==> src/rtl/calc_req_scheduler_if.sv <==
// Bundle between the requester ports, the shared ALU and the response bus.
// The slave modport is the scheduler's view; the master modport is the surrounding logic's view.
interface calc_req_scheduler_if #(
   parameter int NUM_PORTS = 4,
   parameter int DATA_W    = 32,
   parameter int TAG_W     = 2
);
   localparam int PORT_W = (NUM_PORTS > 1) ? $clog2(NUM_PORTS) : 1;

   logic [NUM_PORTS-1:0]        req_valid;
   logic [NUM_PORTS-1:0]        req_ready;
   logic [NUM_PORTS*4-1:0]      req_cmd;
   logic [NUM_PORTS*DATA_W-1:0] req_data1;
   logic [NUM_PORTS*DATA_W-1:0] req_data2;
   logic [NUM_PORTS*TAG_W-1:0]  req_tag;

   logic                        alu_valid;
   logic [3:0]                  alu_cmd;
   logic [DATA_W-1:0]           alu_op1;
   logic [DATA_W-1:0]           alu_op2;
   logic [DATA_W-1:0]           alu_res_data;
   logic                        alu_res_ovf;

   logic                        out_valid;
   logic [PORT_W-1:0]           out_port;
   logic [1:0]                  out_resp;
   logic [TAG_W-1:0]            out_tag;
   logic [DATA_W-1:0]           out_data;

   // Request handshake: a transfer happens on a cycle where req_valid[p] and req_ready[p] are both high.
   modport slave (
      input  req_valid, req_cmd, req_data1, req_data2, req_tag,
      input  alu_res_data, alu_res_ovf,
      output req_ready,
      output alu_valid, alu_cmd, alu_op1, alu_op2,
      output out_valid, out_port, out_resp, out_tag, out_data
   );

   modport master (
      output req_valid, req_cmd, req_data1, req_data2, req_tag,
      output alu_res_data, alu_res_ovf,
      input  req_ready,
      input  alu_valid, alu_cmd, alu_op1, alu_op2,
      input  out_valid, out_port, out_resp, out_tag, out_data
   );
endinterface

==> src/rtl/calc_req_scheduler.sv <==
// Round-robin scheduler sharing one fixed-latency ALU between several requester ports,
// with a tracking pipe that pairs each ALU result with its originating port and tag.
module calc_req_scheduler #(
   parameter int NUM_PORTS = 4,
   parameter int DATA_W    = 32,
   parameter int TAG_W     = 2,
   parameter int ALU_LAT   = 2
) (
   input logic                 clk,
   input logic                 rst,
   calc_req_scheduler_if.slave bus
);
   localparam int PW   = (NUM_PORTS > 1) ? $clog2(NUM_PORTS) : 1;
   localparam int LAST = ALU_LAT - 1;

   localparam logic [3:0] CMD_NOP = 4'b0000;
   localparam logic [3:0] CMD_ADD = 4'b0001;
   localparam logic [3:0] CMD_SUB = 4'b0010;
   localparam logic [3:0] CMD_SHL = 4'b0101;
   localparam logic [3:0] CMD_SHR = 4'b0110;

   localparam logic [1:0] RESP_OK  = 2'b01;
   localparam logic [1:0] RESP_OVF = 2'b10;
   localparam logic [1:0] RESP_INV = 2'b11;

   function automatic logic cmd_is_valid(input logic [3:0] cmd);
      return (cmd == CMD_ADD) || (cmd == CMD_SUB) || (cmd == CMD_SHL) || (cmd == CMD_SHR);
   endfunction

   logic [NUM_PORTS-1:0] hold_full_q, hold_full_d;
   logic [3:0]           hold_cmd_q [NUM_PORTS];
   logic [DATA_W-1:0]    hold_op1_q [NUM_PORTS];
   logic [DATA_W-1:0]    hold_op2_q [NUM_PORTS];
   logic [TAG_W-1:0]     hold_tag_q [NUM_PORTS];
   logic [PW-1:0]        rr_ptr_q, rr_ptr_d;

   logic [NUM_PORTS-1:0] grant;
   logic                 grant_valid;
   logic [PW-1:0]        grant_idx;
   logic                 gnt_cmd_ok;
   logic [NUM_PORTS-1:0] req_ready;
   logic [NUM_PORTS-1:0] capture;

   logic [ALU_LAT-1:0]   pipe_vld_q;
   logic [ALU_LAT-1:0]   pipe_inv_q;
   logic [PW-1:0]        pipe_port_q [ALU_LAT];
   logic [TAG_W-1:0]     pipe_tag_q  [ALU_LAT];

   logic                 out_valid_q;
   logic [PW-1:0]        out_port_q;
   logic [1:0]           out_resp_q, out_resp_d;
   logic [TAG_W-1:0]     out_tag_q;
   logic [DATA_W-1:0]    out_data_q, out_data_d;

   // First full hold reg at or after the pointer, wrapping around.
   always_comb begin
      logic [PW:0]   sum;
      logic [PW-1:0] cand;
      grant       = '0;
      grant_valid = 1'b0;
      grant_idx   = '0;
      sum         = '0;
      cand        = '0;
      for (int i = 0; i < NUM_PORTS; i++) begin
         sum  = {1'b0, rr_ptr_q} + (PW+1)'(i);
         cand = (sum >= (PW+1)'(NUM_PORTS)) ? PW'(sum - (PW+1)'(NUM_PORTS)) : PW'(sum);
         if (!grant_valid && hold_full_q[cand]) begin
            grant_valid = 1'b1;
            grant_idx   = cand;
         end
      end
      grant[grant_idx] = grant_valid;
   end

   always_comb begin
      rr_ptr_d = rr_ptr_q;
      if (grant_valid) begin
         rr_ptr_d = (grant_idx == PW'(NUM_PORTS - 1)) ? '0 : grant_idx + PW'(1);
      end
   end

   // A no-op is accepted but never occupies the hold reg.
   always_comb begin
      req_ready   = ~hold_full_q | grant;
      capture     = bus.req_valid & req_ready;
      hold_full_d = hold_full_q;
      for (int p = 0; p < NUM_PORTS; p++) begin
         if (capture[p]) begin
            hold_full_d[p] = (bus.req_cmd[4*p +: 4] != CMD_NOP);
         end else begin
            hold_full_d[p] = hold_full_q[p] & ~grant[p];
         end
      end
   end

   always_ff @(posedge clk or negedge rst) begin
      if (!rst) begin
         hold_full_q <= '0;
         rr_ptr_q    <= '0;
         for (int p = 0; p < NUM_PORTS; p++) begin
            hold_cmd_q[p] <= '0;
            hold_op1_q[p] <= '0;
            hold_op2_q[p] <= '0;
            hold_tag_q[p] <= '0;
         end
      end else begin
         hold_full_q <= hold_full_d;
         rr_ptr_q    <= rr_ptr_d;
         for (int p = 0; p < NUM_PORTS; p++) begin
            if (capture[p]) begin
               hold_cmd_q[p] <= bus.req_cmd[4*p +: 4];
               hold_op1_q[p] <= bus.req_data1[DATA_W*p +: DATA_W];
               hold_op2_q[p] <= bus.req_data2[DATA_W*p +: DATA_W];
               hold_tag_q[p] <= bus.req_tag[TAG_W*p +: TAG_W];
            end
         end
      end
   end

   assign bus.req_ready = req_ready;
   assign gnt_cmd_ok    = cmd_is_valid(hold_cmd_q[grant_idx]);
   assign bus.alu_valid = grant_valid & gnt_cmd_ok;
   assign bus.alu_cmd   = hold_cmd_q[grant_idx];
   assign bus.alu_op1   = hold_op1_q[grant_idx];
   assign bus.alu_op2   = hold_op2_q[grant_idx];

   // Invalid commands still travel the pipe so their response keeps issue order.
   always_ff @(posedge clk or negedge rst) begin
      if (!rst) begin
         pipe_vld_q <= '0;
         pipe_inv_q <= '0;
         for (int i = 0; i < ALU_LAT; i++) begin
            pipe_port_q[i] <= '0;
            pipe_tag_q[i]  <= '0;
         end
      end else begin
         pipe_vld_q[0]  <= grant_valid;
         pipe_inv_q[0]  <= ~gnt_cmd_ok;
         pipe_port_q[0] <= grant_idx;
         pipe_tag_q[0]  <= hold_tag_q[grant_idx];
         for (int i = 1; i < ALU_LAT; i++) begin
            pipe_vld_q[i]  <= pipe_vld_q[i-1];
            pipe_inv_q[i]  <= pipe_inv_q[i-1];
            pipe_port_q[i] <= pipe_port_q[i-1];
            pipe_tag_q[i]  <= pipe_tag_q[i-1];
         end
      end
   end

   always_comb begin
      out_resp_d = RESP_OK;
      out_data_d = bus.alu_res_data;
      if (pipe_inv_q[LAST]) begin
         out_resp_d = RESP_INV;
         out_data_d = '0;
      end else if (bus.alu_res_ovf) begin
         out_resp_d = RESP_OVF;
      end
   end

   always_ff @(posedge clk or negedge rst) begin
      if (!rst) begin
         out_valid_q <= 1'b0;
         out_port_q  <= '0;
         out_resp_q  <= '0;
         out_tag_q   <= '0;
         out_data_q  <= '0;
      end else begin
         out_valid_q <= pipe_vld_q[LAST];
         if (pipe_vld_q[LAST]) begin
            out_port_q <= pipe_port_q[LAST];
            out_resp_q <= out_resp_d;
            out_tag_q  <= pipe_tag_q[LAST];
            out_data_q <= out_data_d;
         end
      end
   end

   assign bus.out_valid = out_valid_q;
   assign bus.out_port  = out_port_q;
   assign bus.out_resp  = out_resp_q;
   assign bus.out_tag   = out_tag_q;
   assign bus.out_data  = out_data_q;
endmodule

==> src/flat_wrapper.sv <==
// flat-port wrapper written by rule: the top's interface ports become plain ports
module calc_req_scheduler_flat 
#(
   parameter int NUM_PORTS = 4,
   parameter int DATA_W    = 32,
   parameter int TAG_W     = 2,
   parameter int ALU_LAT   = 2
)
  (clk, rst, bus_req_valid, bus_req_cmd, bus_req_data1, bus_req_data2, bus_req_tag, bus_alu_res_data, bus_alu_res_ovf, bus_req_ready, bus_alu_valid, bus_alu_cmd, bus_alu_op1, bus_alu_op2, bus_out_valid, bus_out_port, bus_out_resp, bus_out_tag, bus_out_data);
  calc_req_scheduler_if #(.NUM_PORTS(NUM_PORTS), .DATA_W(DATA_W), .TAG_W(TAG_W)) bus_i ();
  input logic clk;
  input logic rst;
  input wire logic [$bits(bus_i.req_valid)-1:0] bus_req_valid;
  input wire logic [$bits(bus_i.req_cmd)-1:0] bus_req_cmd;
  input wire logic [$bits(bus_i.req_data1)-1:0] bus_req_data1;
  input wire logic [$bits(bus_i.req_data2)-1:0] bus_req_data2;
  input wire logic [$bits(bus_i.req_tag)-1:0] bus_req_tag;
  input wire logic [$bits(bus_i.alu_res_data)-1:0] bus_alu_res_data;
  input wire logic [$bits(bus_i.alu_res_ovf)-1:0] bus_alu_res_ovf;
  output wire logic [$bits(bus_i.req_ready)-1:0] bus_req_ready;
  output wire logic [$bits(bus_i.alu_valid)-1:0] bus_alu_valid;
  output wire logic [$bits(bus_i.alu_cmd)-1:0] bus_alu_cmd;
  output wire logic [$bits(bus_i.alu_op1)-1:0] bus_alu_op1;
  output wire logic [$bits(bus_i.alu_op2)-1:0] bus_alu_op2;
  output wire logic [$bits(bus_i.out_valid)-1:0] bus_out_valid;
  output wire logic [$bits(bus_i.out_port)-1:0] bus_out_port;
  output wire logic [$bits(bus_i.out_resp)-1:0] bus_out_resp;
  output wire logic [$bits(bus_i.out_tag)-1:0] bus_out_tag;
  output wire logic [$bits(bus_i.out_data)-1:0] bus_out_data;
  assign bus_i.req_valid = bus_req_valid;
  assign bus_i.req_cmd = bus_req_cmd;
  assign bus_i.req_data1 = bus_req_data1;
  assign bus_i.req_data2 = bus_req_data2;
  assign bus_i.req_tag = bus_req_tag;
  assign bus_i.alu_res_data = bus_alu_res_data;
  assign bus_i.alu_res_ovf = bus_alu_res_ovf;
  assign bus_req_ready = bus_i.req_ready;
  assign bus_alu_valid = bus_i.alu_valid;
  assign bus_alu_cmd = bus_i.alu_cmd;
  assign bus_alu_op1 = bus_i.alu_op1;
  assign bus_alu_op2 = bus_i.alu_op2;
  assign bus_out_valid = bus_i.out_valid;
  assign bus_out_port = bus_i.out_port;
  assign bus_out_resp = bus_i.out_resp;
  assign bus_out_tag = bus_i.out_tag;
  assign bus_out_data = bus_i.out_data;
  calc_req_scheduler #(.NUM_PORTS(NUM_PORTS), .DATA_W(DATA_W), .TAG_W(TAG_W), .ALU_LAT(ALU_LAT)) u_core (.clk(clk), .rst(rst), .bus(bus_i));
endmodule
==> config.mk <==
export PLATFORM = ihp-sg13g2
export DESIGN_NAME = calc_req_scheduler_flat
export DESIGN_NICKNAME = d
export VERILOG_FILES = /design/src/rtl/calc_req_scheduler_if.sv /design/src/rtl/calc_req_scheduler.sv /design/src/flat_wrapper.sv
export SDC_FILE = /design/constraint.sdc
export NUM_CORES = 1
export LEC_CHECK = 0
export CAP_MARGIN = 40
export CORE_ASPECT_RATIO = 1.2
export CORE_UTILIZATION = 45
export DETAILED_ROUTE_END_ITERATION = 10
export DONT_BUFFER_PORTS = 1
export RECOVER_POWER = 50
export SKIP_CTS_REPAIR_TIMING = 1
export SLEW_MARGIN = 15
export SYNTH_ARGS = -nofsm -noshare
export SYNTH_HDL_FRONTEND = slang
export SYNTH_SLANG_ARGS = --single-unit
export TNS_END_PERCENT = 5
==> constraint.sdc <==
create_clock -name clk -period 1.7 [get_ports clk]
set_input_delay 0 -clock clk [delete_from_list [all_inputs] [get_ports clk]]
set_output_delay 0 -clock clk [all_outputs]
set_load 0.03 [all_outputs]
* Word-level counts from Yosys, hierarchy flattened
Cells that the tools add are included.
** Operators by class
- Bitwise operators :: 15
- Multiplexer cells :: 42
- $lt $le $gt $ge :: 11
- Reduce and logical (&&, ||, !) cells :: 14
- $add $sub $neg :: 8
- Eq/ne operators :: 5
** Operators with widths (count)
- $mux 32 :: 5
- $bmux 32 s2 :: 2
- $mux 2 :: 13
- $reduce_bool 4->1 :: 4
- $lt 2x3->1 const B :: 5
- $mux 1 :: 13
- $ge 3x3->1 const B :: 4
- $and 4x4->4 :: 2
- $bmux 1 s2 :: 4
- $bmux 4 s2 :: 1
- $eq 4x3->1 const B :: 2
- $mux 4 :: 2
- $sub 2x1->2 const B :: 4
- $add 2x2->3 const B :: 2
- $and 1x1->1 :: 5
- $not 1->1 :: 5
- $bmux 2 s2 :: 1
- $eq 4x1->1 const B :: 1
- $eq 4x2->1 const B :: 1
- $logic_and 1x1->1 :: 4
- $not 4->4 :: 1
- $or 4x4->4 :: 1
- $add 2x1->3 const B :: 1
- $ge 2x3->1 const B :: 1
- other kinds (7) :: 11
** Storage, ports and cells
- Bits of input ports :: 319
- Output and inout port bits :: 112
- Bits in registers :: 337

* Depth between registers and ports, before layout
Gate-level depths: netlist of the first run.
- Depth after elaboration :: 23
- Gate-level depth with buffers :: 9
- Depth with buffers taken out :: 6

* Worst setup path after synthesis of the first run
OpenSTA, ideal clock, no wires.
- Kind :: reg2out
- From :: register u_core.rr_ptr_q[0]
- To :: output port bus_alu_valid
- Required time :: 1.700 ns
- Setup slack :: 0.184 ns
- Arrival :: 1.516 ns
- Cell stages (with the launch flop) :: 9
- Path through :: dfrbpq_1 > buf_8 > nor2b_2 > a21o_1 > a221oi_1 > buf_4 > mux4_1 > xnor2_1 > nor3_1
** On the way
- Longest elaborated chain between the ends :: 23
** RTL lines
- from (decl) :: line calc_req_scheduler.sv:35 : logic [PW-1:0] rr_ptr_q, rr_ptr_d;
- from (signal assigned) :: line calc_req_scheduler.sv:108 : rr_ptr_q <= rr_ptr_d;
- branches (longest 13 deep; another with $add 2x1->3)
- $mux 2 (*) :: line calc_req_scheduler.sv:67 : if (!grant_valid && hold_full_q[cand]) begin
- $not 2->3 (*)
- $bmux 4 s2 (*)
- $mux 4 (*) (2 in series)
- net bus_alu_cmd[0] :: line flat_wrapper.sv:22 : output wire logic [$bits(bus_i.alu_cmd)-1:0] bus_alu_cmd;
- $eq 4x1->1 or $eq 4x2->1 (tied branches) :: line calc_req_scheduler.sv:27 : return (cmd == CMD_ADD) || (cmd == CMD_SUB) || (cmd == CMD_SHL) || (cmd == CMD_SHR);
- $logic_or 1x1->1 (2 in series) :: line calc_req_scheduler.sv:27
- $logic_or 1x1->1 (*) :: line calc_req_scheduler.sv:27
- $and 1x1->1 (*) :: line calc_req_scheduler.sv:122 : assign bus.alu_valid = grant_valid & gnt_cmd_ok;
- to (decl) :: line flat_wrapper.sv:21 : output wire logic [$bits(bus_i.alu_valid)-1:0] bus_alu_valid;
Mark *: on every way through the listed nets, which the timed path passes. The select of a mux whose other input is x is not followed.

* Final worst setup path of the first run
- From :: register u_core.rr_ptr_q[0]
- To :: output port bus_alu_valid
** On the way
- Longest elaborated chain between the ends :: 23
** RTL lines (line)
- branches (longest 22 deep; another with $add 2x1->3)
- $and 1x1->1 (*) :: calc_req_scheduler.sv:122
Every way passes the cells marked *. The select of a mux whose other input is x is not followed.

==> results.py, run 1 <==
metrics = {
    "sta": {
        "relSlewSlack_pct": 84.0,
        "drv_fanout": 0,
        "layout_setup_ws_ns": -0.0285,
        "finalSetupViolations": 1,
        "worst_slew_pin_slew_ns": 0.402,
        "tns_ns": -0.0285,
        "finalClockSkew_ns": 0.00793,
        "fmax_mhz": 579,
        "grt_setup_unrepaired": "true",
        "min_period_ns": 1.73,
        "finalHoldViolations": 258,
        "drv_slew": 0,
        "fin_crit_sh_pct": 102,
        "whs_ns": -0.194,
    },
    "critical_path": {
        "critPathSlowestCell": "mux4_1",
        "path_max_fanout": 7,
        "path_class": "reg -> out",
        "cp.arrival_ns": 1.73,
        "timing.rr.start": "u_core.hold_full_q[2]",
        "crit_required_ns": 1.70,
        "r2r_slack_ns": 0.17,
        "slowest_delay_ns": 0.26,
        "critPathCapture": "bus_alu_valid",
        "path_cells": "nor2b_2 > a21o_1 > a221oi_1 > buf_4 > mux4_1 > xnor2_1 > nor3_2 > buf_8",
        "cp-end-kind": "primary output",
        "cp-start-kind": "flop",
        "r2r_end": "u_core.hold_op1_q[80]",
        "r2r_cells": 8,
        "crit_start": "u_core.rr_ptr_q[0]",
    },
    "synthesis": {
        "yosys.area.top_type": "dfrbpq_1",
        "seq_area_frac_synth_pct": 62.5,
        "syn_avg_cell_area_um2": 30.0,
        "synth_cell_types": 22,
        "synthCells": 881,
        "ys_top_cells_by_area": "dfrbpq_1 (63%), mux2_1 (22%), mux4_1 (10%)",
        "synth_flop_cell": "dfrbpq_1",
        "synth_nets": 1200,
        "yosysTopAreaCellShare_pct": 62.5,
        "yosys_warnings": 1,
        "netlist_area_um2": 26400,
        "ys_ff_latch": 337,
    },
    "drt": {
        "vias_per_cell": 7.16,
        "drc": 0,
        "drtIter0Drc": 451,
        "wl_metal4_um": 1370,
        "wirelength_um": 58600,
        "routedWlPerCell_um": 49.2,
        "drt-metal2-wl_um": 29800,
        "vias": 8516,
        "ant_nets": 0,
        "wl_metal3_um": 27500,
        "firstDrtPassIters": 4,
    },
    "global_route": {
        "grt_pass1_wl_um": 77000,
        "grt_pass1_vias": 8587,
        "gr-usage-all-layers_pct": 9.21,
        "antenna_found_initial": 0,
        "grt-ovfl-total": 0,
        "grt_start_max_net_pins": 338,
    },
    "run_status": {
        "status": "complete, but fails checks",
        "violations": "negative hold slack, negative setup slack",
    },
    "die": {
        "ioPinCount": 431,
        "die_w_um": 256,
        "taps": 0,
        "dieArea_um2": 76900,
        "fp-row-count": 69,
        "initial_core_util_pct": 45.8,
        "core-area_um2": 57600,
        "fp.dieH_um": 300,
    },
    "final_layout": {
        "nFillCells": 2578,
        "multi_input_area_um2": 9200,
        "fin_nets": 1504,
        "diodes": 0,
        "area_delta_synth_final_pct": 24.5,
        "regArea_um2": 16500,
        "drive_above_1_share_pct": 10.2,
    },
    "placed_design": {
        "place_hpwl_um": 42700,
        "gp_congestion": 0.587,
        "portBuffers": 0,
    },
    "clocking": {
        "clkTransAtPathRegs_ns": 0.03,
        "clock_path_buffers": 3,
        "clk_latency_ns": 0.32,
        "htree_levels": 3,
        "cts_tree": "done",
        "root_buffer": "buf_8",
        "clock-sinks": 337,
        "cts-buffers-inserted": 52,
    },
    "job": {
        "maxCapViolations": 0,
    },
    "min_path": {
        "hp-class": "in -> reg",
    },
}
## metal layers
metal | GRT usage, % | part of all wire [%] | up-vias
Metal5 | 0 | 0 | -
Metal4 | 0.387 | 2.3 | 0
Metal3 | 15.9 | 47 | 130
Metal2 | 21.0 | 51 | 4188
Metal1 | - | - | 4198
## state kept, by name (all words and copies together) (netlist names)
name,count
u_core.rr_ptr_q,2
u_core.hold_op1_q,128
u_core.pipe_vld_q,2
u_core.bus.out_resp,2
u_core.bus.out_data,32
u_core.hold_tag_q,8
u_core.hold_op2_q,128
u_core.bus.out_tag,2
u_core.pipe_port_q,4
u_core.hold_cmd_q,16
u_core.bus.out_port,2
u_core.hold_full_q,4
u_core.pipe_inv_q,2
u_core.bus.out_valid,1
u_core.pipe_tag_q,4
## Yosys cell counts (2+ instances only)
cell type,n
a21o_1,2
a21oi_1,6
a221oi_1,2
buf_1,13
buf_2,38
buf_4,9
buf_8,3
dfrbpq_1,337
inv_1,11
mux2_1,316
mux4_1,70
nand2_1,3
nand2b_1,8
nor2_1,6
nor2b_1,35
nor3_1,2
nor4_1,5
o21ai_1,10
xnor2_1,2
## logic make-up (layout without fill, tap and decap cells)
family / Yosys count / count (layout) / synth area share (%)
AOI/OAI and AO/OA: 21 / 21 / 0.797
DFF: 337 / 337 / 62.5
muxes: 386 / 386 / 31.8
xor gates and xnor gates: 2 / 2 / 0.110
buffers and inverters: 74 / 383 / 2.65
and+or+nand+nor: 61 / 61 / 2.08
## worst min-delay path by stage
stage	start	cells after the start	end
after global placement	bus_req_valid[0]	2	u_core.hold_full_q[0]
after detailed placement	bus_req_valid[2]	2	u_core.hold_full_q[2]
after CTS	bus_req_valid[0]	2	u_core.hold_full_q[0]
after global routing	bus_req_data2[18]	1	u_core.hold_op2_q[114]
after floorplan	rst	0	u_core.bus.out_data[0]
final	bus_req_data1[123]	1	u_core.hold_op1_q[27]
## layout by cell type, fill, tap and decap left out, types with 2 or more instances in the layout
cell type	count
buf_4	16
nor4_1	5
nand2_1	3
mux2_1	316
dfrbpq_1	334
buf_2	21
buf_16	53
a21o_1	2
dfrbpq_2	3
a221oi_1	2
nor2b_1	35
nand2b_1	8
a21oi_1	6
inv_1	12
dlygate4sd3_1	199
nor2_1	6
buf_1	56
buf_8	26
xnor2_1	2
o21ai_1	10
mux4_1	70
## layout make-up
| class | count | area share [%] |
|---|---|---|
| multi-input combinational | 470 | 28.0 |
| timing repair buffer | 313 | 14.2 |
| clock buffer | 58 | 7.41 |
| inverter | 11 | 0.182 |
| clock inverter | 1 | 0.0166 |
| sequential | 337 | 50.2 |
## critical path: cells and delay by family (launching register included)
kind	cells	cell delay, ns
compound gates	2	0.28
xor+xnor	1	0.13
buf+inv	2	0.30
flops	1	0.21
mux	1	0.26
simple gates	2	0.24
## through the flow
stage / instance area, um2 / std cells / util (%) / worst slack, ns
after global placement: 26800 / 923 / 46.5 / 0.137
final: 32900 / 1190 / 57.1 / -0.0285
after global routing: 32900 / 1190 / 57.1 / -0.189
after detailed placement: 26800 / 923 / 46.5 / 0.112
after CTS: 29200 / 982 / 50.8 / -0.247
after floorplan: 26400 / 881 / - / 0.184
Power of run 1 is not shown: default switching activity piles up to over one toggle a cycle in this logic, so the estimate is an artifact.
==> inputs of run 2 (changes only) <==
--- a/config.mk
+++ b/config.mk
@@ -5,6 +5,7 @@
 export SDC_FILE = /design/constraint.sdc
 export NUM_CORES = 1
 export LEC_CHECK = 0
+export ABC_AREA = 1
 export CAP_MARGIN = 40
 export CORE_ASPECT_RATIO = 1.2
 export CORE_UTILIZATION = 45
==> run 2 against run 1 <==
Effect of this change:
- the run still ends with negative hold slack, negative setup slack unresolved
- count of clock-buffer cells in the layout stayed put
- hold slack got worse by 0.0035 ns
- die area is 0.22% higher
- register-to-register slack got worse by 0.30 ns
- fmax shrank 13%
- sequential share of layout area fell by 3.6 points
- largest cell class unchanged
- highest routed layer is now Metal5
==> results.py, run 2 <==
metrics = {
    "run_status": {
        "status": "complete, but fails checks",
        "violations": "negative hold slack, negative setup slack",
    },
    "final_layout": {
        "multi_input_area_um2": 8660,
        "design_area_um2": 35400,
        "regArea_um2": 16500,
        "diodes": 0,
        "fin_nets": 1911,
        "area_delta_synth_final_pct": 33.7,
        "final_common_cell": "dfrbpq_1",
        "drive_above_1_share_pct": 16.9,
        "final_cell_mix": "dfrbpq_1 (336), mux2_1 (282), dlygate4sd3_1 (267)",
        "nFillCells": 2483,
    },
    "drt": {
        "firstDrtPassIters": 4,
        "drtIter0Drc": 731,
        "wl_metal3_um": 29300,
        "wl_metal4_um": 1850,
        "vias_per_cell": 6.74,
        "drt-metal2-wl_um": 35400,
        "drc": 0,
        "wirelength_um": 66600,
        "vias": 10800,
        "routedWlPerCell_um": 41.7,
        "ant_nets": 0,
    },
    "sta": {
        "fmax_mhz": 502,
        "min_period_ns": 1.99,
        "whs_ns": -0.198,
        "drv_fanout": 0,
        "drv_slew": 0,
        "finalHoldViolations": 106,
        "layout_setup_ws_ns": -0.293,
        "finalSetupViolations": 241,
        "finalClockSkew_ns": 0.00908,
        "relSlewSlack_pct": 56.7,
        "worst_slew_pin_slew_ns": 1.08,
        "fin_crit_sh_pct": 117,
        "grt_setup_unrepaired": "true",
    },
    "die": {
        "dieArea_um2": 77100,
        "core-area_um2": 57600,
        "taps": 0,
        "ioPinCount": 431,
        "die_w_um": 256,
        "initial_core_util_pct": 46.0,
        "fp.dieH_um": 301,
        "fp-row-count": 69,
    },
    "synthesis": {
        "ys_ff_latch": 337,
        "yosys_warnings": 1,
        "synth_commonest_cells": "dfrbpq_1 (337), mux2_1 (282), nand2_1 (151)",
        "ys_top_cells_by_area": "dfrbpq_1 (62%), mux2_1 (19%), a22oi_1 (5.6%)",
        "synthCells": 1128,
        "seq_area_frac_synth_pct": 62.4,
        "synth_flop_cell": "dfrbpq_1",
        "synth_nets": 1447,
        "yosys.area.top_type": "dfrbpq_1",
        "syn_avg_cell_area_um2": 23.5,
        "yosysTopAreaCellShare_pct": 62.4,
        "netlist_area_um2": 26500,
        "yosysMostFrequentCell": "dfrbpq_1",
        "synth_cell_types": 25,
    },
    "job": {
        "maxCapViolations": 0,
    },
    "placed_design": {
        "place_hpwl_um": 45900,
        "place_ws_ns": -0.173,
        "gp_congestion": 0.593,
        "portBuffers": 0,
        "placed_area_um2": 28000,
    },
    "critical_path": {
        "cp-end-kind": "primary output",
        "cp.arrival_ns": 1.99,
        "crit_required_ns": 1.70,
        "r2r_cells": 16,
        "path_max_fanout": 8,
        "path_class": "reg -> out",
        "cp-start-kind": "flop",
        "r2r_slack_ns": -0.13,
    },
    "global_route": {
        "grt-ovfl-total": 0,
        "grt_start_max_net_pins": 338,
        "gr-usage-all-layers_pct": 9.85,
        "grt_pass1_wl_um": 84000,
        "grt_pass1_vias": 10100,
        "antenna_found_initial": 0,
    },
    "clocking": {
        "cts_tree": "done",
        "clock_path_buffers": 3,
        "clk_latency_ns": 0.32,
        "root_buffer": "buf_8",
        "cts-buffers-inserted": 52,
        "clock-sinks": 337,
        "htree_levels": 3,
        "clkTransAtPathRegs_ns": 0.03,
    },
    "min_path": {
        "hp-class": "in -> async",
    },
}
==> run 2: cell types whose count changed after synthesis, moves of 23 or more <==
cell	delta
nand2_1	+148
mux4_1	-70
a22oi_1	+135
inv_1	+42
mux2_1	-34
buf_8	+28
buf_2	-23
nor2b_1	-35
o21ai_1	+30
==> run 2: final timing paths <==
kind | startpoint | endpoint
worst min-delay path | rst | u_core.hold_op2_q[30]
min in group clk | bus_req_cmd[5] | u_core.hold_cmd_q[9]
max in group asynchronous | rst | u_core.hold_op1_q[54]
worst min register to register | u_core.pipe_tag_q[2] | u_core.pipe_tag_q[0]
worst max register to register | u_core.rr_ptr_q[0] | u_core.hold_op2_q[66]
worst max-delay path | u_core.rr_ptr_q[0] | bus_alu_op2[20]
==> run 2: per-layer routing <==
metal   vias to the layer above  global-route usage, %  part of all wire (%)
Metal4                        2                  0.107                   2.8
Metal2                     5289                   23.6                    53
Metal3                      264                   16.4                    44
Metal1                     5204                      -                     -
Metal5                        -                      0                 0.080
==> run 2: cell families (layout without fill, tap and decap cells) <==
| kind of cell | count (synthesis) | in the layout | share of synthesized area [%] |
|---|---|---|---|
| simple gates | 197 | 197 | 5.71 |
| flops | 337 | 337 | 62.4 |
| compound gates | 181 | 181 | 7.14 |
| mux | 282 | 282 | 19.3 |
| xor+xnor | 2 | 2 | 0.110 |
| buf+inv | 129 | 598 | 5.31 |
==> run 2: stage by stage <==
step | instances | hold slack [ns] | setup TNS, ns | utilization, %
after floorplan | 1128 | 0.0737 | 0 | -
after global routing | 1597 | -0.240 | -64.43 | 61.5
final | 1597 | -0.198 | -26.08 | 61.5
after global placement | 1256 | 0.0766 | -9.41 | 48.6
after CTS | 1315 | -0.271 | -44.47 | 52.9
after detailed placement | 1256 | 0.0876 | -18.22 | 48.6
==> run 2: area by class of cell <==
| cell class | instances | area share, % |
|---|---|---|
| Sequential cell | 337 | 46.7 |
| Multi-Input combinational cell | 662 | 24.5 |
| Timing Repair Buffer | 483 | 21.1 |
| Clock buffer | 58 | 6.88 |
| Inverter | 56 | 0.923 |
| Clock inverter | 1 | 0.0154 |
==> run 2: critical path, cell delays in order (launching register included) <==
cell	delay [ns]
dfrbpq_2	0.24
buf_1	0.10
xnor2_1	0.13
nor2_1	0.09
a21oi_1	0.12
nand3_1	0.11
buf_2	0.11
buf_2	0.08
nor2_2	0.07
buf_8	0.11
buf_4	0.13
buf_2	0.12
a22oi_1	0.09
nand2_1	0.05
buf_2	0.12
Power of run 2 is left out for the same reason.
==> inputs of run 3 (changes only) <==
--- a/config.mk
+++ b/config.mk
@@ -13,6 +13,7 @@
 export DONT_BUFFER_PORTS = 1
 export RECOVER_POWER = 50
 export SKIP_CTS_REPAIR_TIMING = 1
+export SKIP_LAST_GASP = 1
 export SLEW_MARGIN = 15
 export SYNTH_ARGS = -nofsm -noshare
 export SYNTH_HDL_FRONTEND = slang
==> run 3 against run 2 <==
Effect of this change:
- the flow still finishes with violations (negative hold slack, negative setup slack)
- hold slack is essentially flat
- utilization shrank 0.36 points
- flip-flop and latch count is the same
- via count grew 0.15%
- sequential share of layout area grew 0.27 points
- worst setup slack lost 0.017 ns
- count of clock-buffer cells in the layout is the same
- first-iteration DRC count grew 7.0%
- clock skew grew 0.0046 ns
- final area shrank 0.58%
- cell count is the same
==> results.py, run 3 (synthesis results as in run 2) <==
metrics = {
    "sta": {
        "grt_setup_unrepaired": "true",
        "fin_crit_sh_pct": 118,
        "relSlewSlack_pct": 85.1,
        "layout_setup_ws_ns": -0.310,
        "finalHoldViolations": 187,
        "drv_slew": 0,
        "min_period_ns": 2.01,
        "worst_slew_pin_slew_ns": 0.373,
        "finalSetupViolations": 274,
        "finalClockSkew_ns": 0.0137,
        "drv_fanout": 0,
        "whs_ns": -0.197,
        "fmax_mhz": 497,
    },
    "placed_design": {
        "portBuffers": 0,
        "place_ws_ns": -0.173,
        "place_hpwl_um": 45900,
        "dp_cells": 1256,
        "gp_congestion": 0.593,
    },
    "run_status": {
        "status": "complete, but fails checks",
        "violations": "negative hold slack, negative setup slack",
    },
    "critical_path": {
        "timing.rr.start": "u_core.rr_ptr_q[0]",
        "critPathCapture": "bus_alu_op2[21]",
        "crit_required_ns": 1.70,
        "r2r_end": "u_core.hold_op2_q[78]",
        "path_class": "reg -> out",
        "r2r_cells": 16,
        "r2r_slack_ns": -0.28,
        "cp.arrival_ns": 2.01,
        "cp-end-kind": "primary output",
        "cp-start-kind": "flop",
        "crit_start": "u_core.rr_ptr_q[0]",
        "path_max_fanout": 8,
    },
    "clocking": {
        "clock_path_buffers": 3,
        "clk_latency_ns": 0.33,
        "htree_levels": 3,
        "root_buffer": "buf_8",
        "clkTransAtPathRegs_ns": 0.03,
        "clock-sinks": 337,
        "cts-buffers-inserted": 52,
        "cts_tree": "done",
    },
    "die": {
        "dieArea_um2": 77100,
        "taps": 0,
        "core-area_um2": 57600,
        "fp-row-count": 69,
        "ioPinCount": 431,
        "die_w_um": 256,
        "initial_core_util_pct": 46.0,
        "fp.dieH_um": 301,
    },
    "final_layout": {
        "area_delta_synth_final_pct": 32.9,
        "final_common_cell": "dfrbpq_1",
        "finish.utilization_pct": 61.1,
        "fin_nets": 1911,
        "drive_above_1_share_pct": 14.8,
        "final_cell_mix": "dfrbpq_1 (336), mux2_1 (282), dlygate4sd3_1 (267)",
        "diodes": 0,
        "stdcell_count": 1597,
    },
    "global_route": {
        "use_metal3_pct": 16.4,
        "gr-max-usage-layer": "Metal2",
        "antenna_found_initial": 0,
        "grtUsagemetal2_pct": 23.6,
        "metal4_usage_pct": 0.107,
        "grt-ovfl-total": 0,
        "grt_pass1_wl_um": 84000,
        "grt_pass1_vias": 10100,
        "grt_start_max_net_pins": 338,
        "gr-usage-all-layers_pct": 9.85,
    },
    "drt": {
        "drtIter0Drc": 782,
        "drc": 0,
        "routedWlPerCell_um": 41.9,
        "vias": 10800,
        "ant_nets": 0,
        "vias_per_cell": 6.75,
        "wirelength_um": 67000,
        "firstDrtPassIters": 4,
    },
    "min_path": {
        "hp-class": "in -> async",
    },
    "job": {
        "maxCapViolations": 0,
    },
}
run 3: cell types whose count changed in the layout (fill, tap and decap cells not counted), moves of 3 or more:
cell,before,now
buf_8,65,61
nand2_1,130,144
inv_1,51,54
nand2_2,26,12
buf_4,50,40
buf_1,52,67
run 3: final cells by class:
class                           instances  area, um2
Clock buffer                           58       2430
Clock inverter                          1       5.44
Fill cell                            2491      22400
Inverter                               56        314
Multi-Input combinational cell        662       8600
Sequential cell                       337      16500
Timing Repair Buffer                  483       7320
run 3: layer usage:
layer / wire [um] / vias up / part of all wire (%)
Metal1: - / 5199 / -
Metal2: 35800 / 5302 / 53
Metal3: 29600 / 272 / 44
Metal4: 1640 / 2 / 2.4
Metal5: 3 / - / 0.0045
run 3: how the worst min path moves through the flow:
stage                            from                     end  slack [ns]
floorplan             bus_alu_res_ovf  u_core.bus.out_resp[0]        0.07
global placement      bus_alu_res_ovf  u_core.bus.out_resp[0]        0.08
detailed placement    bus_alu_res_ovf  u_core.bus.out_resp[0]        0.09
CTS                   bus_alu_res_ovf  u_core.bus.out_resp[0]       -0.27
global route        bus_req_data1[61]   u_core.hold_op1_q[93]       -0.23
finish                            rst   u_core.hold_op2_q[30]       -0.20
run 3: through the flow:
| stage | area (um2) | hold slack [ns] | TNS (ns) |
|---|---|---|---|
| after floorplan | 26500 | 0.0737 | 0 |
| final | 35200 | -0.197 | -41.18 |
| after global placement | 28000 | 0.0766 | -9.41 |
| after CTS | 30400 | -0.271 | -44.47 |
| after detailed placement | 28000 | 0.0876 | -18.22 |
| after global routing | 35200 | -0.231 | -85.05 |
run 3: critical path, stage by stage, from the launching register on:
cell,delay [ns]
dfrbpq_2,0.24
buf_1,0.10
xnor2_1,0.13
nor2_1,0.09
a21oi_1,0.12
nand3_1,0.12
buf_2,0.11
buf_2,0.08
nor2_2,0.07
buf_8,0.11
buf_4,0.12
buf_2,0.12
a22oi_1,0.08
nand2_1,0.07
buf_2,0.13
Power of run 3 is left out for the same reason.
